**src/rtl/cpu_pkg.sv**
```systemverilog
// Shared CPU definitions: ALU control codes and the multiplier sequencer state type.
package cpu_pkg;

  localparam logic [2:0] ALU_PASS_B = 3'b000;
  localparam logic [2:0] ALU_ADD    = 3'b010;
  localparam logic [2:0] ALU_SUB    = 3'b011;
  localparam logic [2:0] ALU_AND    = 3'b100;
  localparam logic [2:0] ALU_OR     = 3'b101;
  localparam logic [2:0] ALU_XOR    = 3'b110;

  typedef enum logic [1:0] {
    IDLE = 2'd0,
    RUN  = 2'd1,
    DONE = 2'd2
  } mul_state_t;

endpackage

```
**src/rtl/alu_mul_seq.sv**
```systemverilog
// Iterative shift-add MUL sequencer that borrows the shared EX-stage ALU one bit per cycle.
// Handshake: start is a level sampled only in IDLE; done is a one-cycle pulse with product valid.
module alu_mul_seq
  import cpu_pkg::*;
#(
  parameter int WIDTH      = 64,
  parameter int EARLY_EXIT = 1
) (
  input  logic             clk,
  input  logic             reset_n,
  input  logic             start,
  input  logic             flush,
  input  logic [WIDTH-1:0] op_a,
  input  logic [WIDTH-1:0] op_b,
  input  logic [WIDTH-1:0] ex_alu_a,
  input  logic [WIDTH-1:0] ex_alu_b,
  input  logic [2:0]       ex_alu_ctrl,
  output logic [WIDTH-1:0] alu_a,
  output logic [WIDTH-1:0] alu_b,
  output logic [2:0]       alu_ctrl,
  input  logic [WIDTH-1:0] alu_result,
  output logic             stall,
  output logic             done,
  output logic [WIDTH-1:0] product,
  output mul_state_t       state_dbg
);

  localparam int CW = $clog2(WIDTH) + 1;

  mul_state_t       state, state_n;
  logic [WIDTH-1:0] m, q, acc;
  logic [CW-1:0]    count;
  logic             done_q;
  logic             accept, zero_b, finish;

  assign accept = start && !flush;
  assign zero_b = (EARLY_EXIT != 0) && (op_b == '0);
  assign finish = (count == CW'(WIDTH - 1)) ||
                  ((EARLY_EXIT != 0) && ((q >> 1) == '0));

  always_ff @(posedge clk or negedge reset_n) begin
    if (!reset_n) state <= IDLE;
    else          state <= state_n;
  end

  always_comb begin
    state_n  = state;
    stall    = 1'b0;
    alu_a    = ex_alu_a;
    alu_b    = ex_alu_b;
    alu_ctrl = ex_alu_ctrl;
    case (state)
      IDLE: begin
        stall = accept;
        if (accept) state_n = zero_b ? DONE : RUN;
      end
      RUN: begin
        stall    = !flush;
        alu_a    = m;
        alu_b    = acc;
        alu_ctrl = q[0] ? ALU_ADD : ALU_PASS_B;
        if (flush)       state_n = IDLE;
        else if (finish) state_n = DONE;
      end
      DONE:    state_n = IDLE;
      default: state_n = IDLE;
    endcase
  end

  always_ff @(posedge clk or negedge reset_n) begin
    if (!reset_n) begin
      m       <= '0;
      q       <= '0;
      acc     <= '0;
      count   <= '0;
      product <= '0;
      done_q  <= 1'b0;
    end else begin
      done_q <= (state_n == DONE);
      if (state == IDLE && accept) begin
        m     <= op_a;
        q     <= op_b;
        acc   <= '0;
        count <= '0;
        if (zero_b) product <= '0;
      end else if (state == RUN && !flush) begin
        acc   <= alu_result;
        m     <= m << 1;
        q     <= q >> 1;
        count <= count + 1'b1;
        if (finish) product <= alu_result;
      end
    end
  end

  // A flush landing in the DONE cycle kills the pulse so EX never retires the aborted MUL.
  assign done      = done_q && !flush;
  assign state_dbg = state;

endmodule

```
**config.mk**
```make
export PLATFORM = asap7
export DESIGN_NAME = alu_mul_seq
export DESIGN_NICKNAME = d
export VERILOG_FILES = /design/src/rtl/cpu_pkg.sv /design/src/rtl/alu_mul_seq.sv
export SDC_FILE = /design/constraint.sdc
export NUM_CORES = 1
export LEC_CHECK = 0
export ABC_AREA = 1
export BUFFER_PORTS_ARGS = -buffer_cell BUFx4_ASAP7_75t_R
export CAP_MARGIN = 20
export CORE_ASPECT_RATIO = 1.75
export CORE_UTILIZATION = 57
export CORNER = BC
export DETAILED_ROUTE_END_ITERATION = 10
export GPL_ROUTABILITY_DRIVEN = 1
export HOLD_SLACK_MARGIN = 12.0
export PLACE_DENSITY = 0.87
export SLEW_MARGIN = 20
export SYNTH_ARGS = -nofsm -noshare
export SYNTH_HDL_FRONTEND = slang
export SYNTH_SLANG_ARGS = --single-unit
```
**constraint.sdc**
```tcl
# times in ps, capacitances in fF
create_clock -name clk -period 352 [get_ports clk]
set_input_delay 35.2 -clock clk [delete_from_list [all_inputs] [get_ports clk]]
set_output_delay 35.2 -clock clk [all_outputs]
set_load 0.5 [all_outputs]
```
; ---- After elaboration in Yosys (flattened, before gate mapping)
; Index checks and enable logic that the tools add are counted.
[op_classes]
n_reduce_logical = 12
eq_ne = 4
add_sub_neg = 1
n_mux = 22
[op_table]
columns = op, count
row1 = 64-bit 2-to-1 mux, 12
row2 = 64-bit logical NOT, 2
row3 = 7-bit 2-to-1 mux, 2
row4 = 2-bit 2-to-1 mux, 5
row5 = 7-bit by 1-bit adder with 7-bit output (second input constant), 1
row6 = 7-bit by 6-bit equality test with 1-bit output (second input constant), 1
row7 = 1-bit logical AND, 4
row8 = 2-bit case mux with 2 select lines, 1
row9 = 2-bit nonzero test, 2
row10 = 3-bit 2-to-1 mux, 1
row11 = 3-bit AND reduction, 1
row12 = 2-bit by 1-bit equality test with 1-bit output (second input constant), 1
row13 = 2-bit equality test (second input constant), 1
row14 = 2-bit logical NOT, 1
row15 = 2-bit inequality test (second input constant), 1
row16 = 1-bit case mux with 2 select lines, 1
row17 = 1-bit logical NOT, 1
row18 = 1-bit logical OR, 1
[totals]
inputBits = 327
output_inout_bits = 199
wordCells = 46
register_bits = 266

; ---- Logic depth before layout (Yosys ltp)
[logic_depth]
ltp_word = 6
mapped_depth = 11

; ---- Least setup slack after synthesis
; OpenSTA, ideal clock, no wires.
[synth_timing]
path_kind = register to output
startpoint = register, netlist name done_q
endpoint = output alu_a[28]
setup_slack_ps = 137.4
path_stages_with_launch = 9
arrival_ps = 179.4
required_ps = 316.8
cell_sequence = DFFASRHQNx1 INVx3 NOR2x1 BUFx3 INVx2 BUFx2 BUFx3 NOR2x1 AO21x1
[synth_lines]
columns = item, line_no
row1 = "end, declared", alu_mul_seq.sv:18  ; output logic [WIDTH-1:0] alu_a,

==> results.cfg <==
[route]
routed_wl_mm = 6.595
drt-initial-drc-count = 544
drtPass1Iterations = 4
drc = 0
routed_via_density = 7.070
wl_per_cell_um = 2.372
detail-route-antenna-nets = 0
vias = 19650

[min_path]
hp-start = op_b[35]
min_path_type = input port to flop

[cts]
cts-buffers-inserted = 13
insertion_delay_ps = 63
cts_root_buffer = BUFx8
clockBufferDepth = 3
clock_sinks = 265
cts_tree = done
cts.clk_slew.worst_paths_ps = 19
htree_levels = 1

[synth]
synth.distinct_cells = 30
synthTopCellsByCount = 265 x DFFASRHQNx1, 241 x AO21x1, 226 x NOR2x1
yosysMostFrequentCell = DFFASRHQNx1
yosys_warnings = 1
synth_top_area_share = 0.4582
async_flop_share = 1.000
netlist_area_um2 = 219.2
synth_area_per_cell_um2 = 0.1396
yosysSeqAreaShare = 0.4582
synth_area_leaders = DFFASRHQNx1 46%, AO21x1 9.6%, NOR2x1 9.0%
ys_ff_latch = 265
synth_ff_type = DFFASRHQNx1
syn_inst = 1570
yosysTopAreaCell = DFFASRHQNx1

[cells_and_area]
nNetsFinal = 2911
diodes = 0
syn_to_final_growth_pct = 41.92
drive_above_1_share = 0.3687
final_util = 0.8199
fin_cells = 2780
finalInstanceArea_um2 = 311.2

[setup_path]
rrSetupSlack_ps = 80
critPathLaunchType = flop
arrival_ps = 301
crit_start = done_q
timing.rr.start = q[56]
cp.required_ps = 317
crit_end = alu_b[9]
r2r-end = product[36]
r2r_cells = 9
crit_type = flop to output pin
cp-end-kind = output pin
path_max_fanout = 102

[grt]
grt_pass1_vias = 18430
gr-total-overflow = 0
grt_pass1_wl_mm = 10.02
grt_usage = 0.1636
grt_max_degree = 103

[timing]
rsz0062_at_grt = no
holdWs_ps = 12.39
setup_viol = 0
fin_worst_skew_ps = 6.989
drv_slew = 0
setup_ws_ps = 16.17
max_slew_margin = 0.3205
fin_crit_ps = 335.8
finalHoldViolations = 0
final.setup.tns_ps = 0
timing.fmax_mhz = 2978
finalCritPeriodShare = 0.9541
max_slew.worst_pin.slew_ps = 217.5

[pwr]
p_comb_frac = 0.355
power_mw = 3.491
p_seq_frac = 0.422
ir_drop_v = 0.005595
p_sw_mw = 1.142
p_clk_frac = 0.223
p_int_mw = 2.349
cellLeakagePower_nw = 169.7
switching_share = 0.3272
p_per_area_nw_per_um2 = 11220

[placed_design]
io_buffer_count = 525
dp_cells = 2457
dp_hpwl_mm = 4.545
place_area_um2 = 283.9
place_ws_ps = 83.16
finalWeightedCongestion = 0.5930

[floorplan]
start_util = 0.5777
core_um2 = 379.5
pin_count = 526
fp.dieH_um = 27.94
die_width_um = 16.83
die-area_um2 = 470.2
rows = 95

[run_status]
status = complete, no violations

[run]
maxCapViolCount = 0
==> critical path: stages (launching register included) <==
cell,delay [ps]
DFFASRHQNx1,49
INVx3,12
NOR2x1,21
INVx4,15
BUFx24,25
NOR2x1,21
AO21x1,19
BUFx4,19
==> power by group through the flow <==
stage                     clock, mW  combinational (mW)  sequential [mW]
after floorplan                   0               0.745             1.46
after global placement            0                1.12             1.49
after detailed placement          0                1.13             1.49
after CTS                     0.778                1.21             1.47
after global routing          0.802                1.28             1.48
final                         0.778                1.24             1.47
==> cell usage in the layout (no fill, tap or decap), types with 36 or more instances in the layout <==
master / netlist / final
AND2x2: 36 / 36
AND3x1: 139 / 139
AO21x1: 241 / 241
AO221x1: 48 / 48
AOI221x1: 46 / 46
BUFx2: 96 / 299
BUFx4: 0 / 524
DFFASRHQNx1: 265 / 265
INVx1: 182 / 182
NAND2x1: 110 / 110
NOR2x1: 226 / 226
OAI21x1: 70 / 70
TIEHIx1: 1 / 265
==> per-layer routing <==
| metal | global-route usage | wire (µm) | vias to the layer above |
|---|---|---|---|
| M1 | - | - | 6997 |
| M2 | 0.3546 | 1873 | 10390 |
| M3 | 0.3503 | 3345 | 1995 |
| M4 | 0.05193 | 1088 | 272 |
| M5 | 0.04347 | 288 | 2 |
| M6 | 0 | 0 | 2 |
| M7 | 0 | 0 | - |
==> timing repair <==
action	in CTS	in global routing
endpoints found under the hold margin	313	3
setup buffers	0	4
hold buffers	295	3
gates resized for setup	0	0
setup endpoints to repair	0	20
==> cell families (layout without fill, tap and decap cells) <==
family                 after synthesis  in the layout  synth area share
buffers and inverters              310           1066           0.08173
AO/OA/AOI/OAI                      446            446            0.2298
flip-flops                         265            265            0.4582
AND/OR/NAND/NOR                    548            548            0.2300
other                                1            265         0.0001995
==> final cells by class <==
type	instances	area [µm²]
tie	265	11.59
timing repair buffer	857	79.23
inverter	188	8.384
clock inverter	2	0.1604
multi-input combinational	994	100.8
fill	1558	68.37
clock buffer	19	4.972
tap	190	5.540
sequential	265	100.5
==> state kept, by name, indices dropped and copies added, names as in the netlist <==
register / count
acc: 64
m: 64
state_dbg: 1
product: 64
count: 7
done_q: 1
q: 64
==> how the worst min path moves through the flow <==
stage                  endpoint  slack (ps)  cells past startpoint
detailed placement  product[45]          38                      1
CTS                       m[25]          12                      4
global placement    product[43]          38                      1
finish                    q[35]          12                      4
global route              q[35]          12                      4
floorplan                acc[0]          18                      0
(Power assumes the default switching activity.)
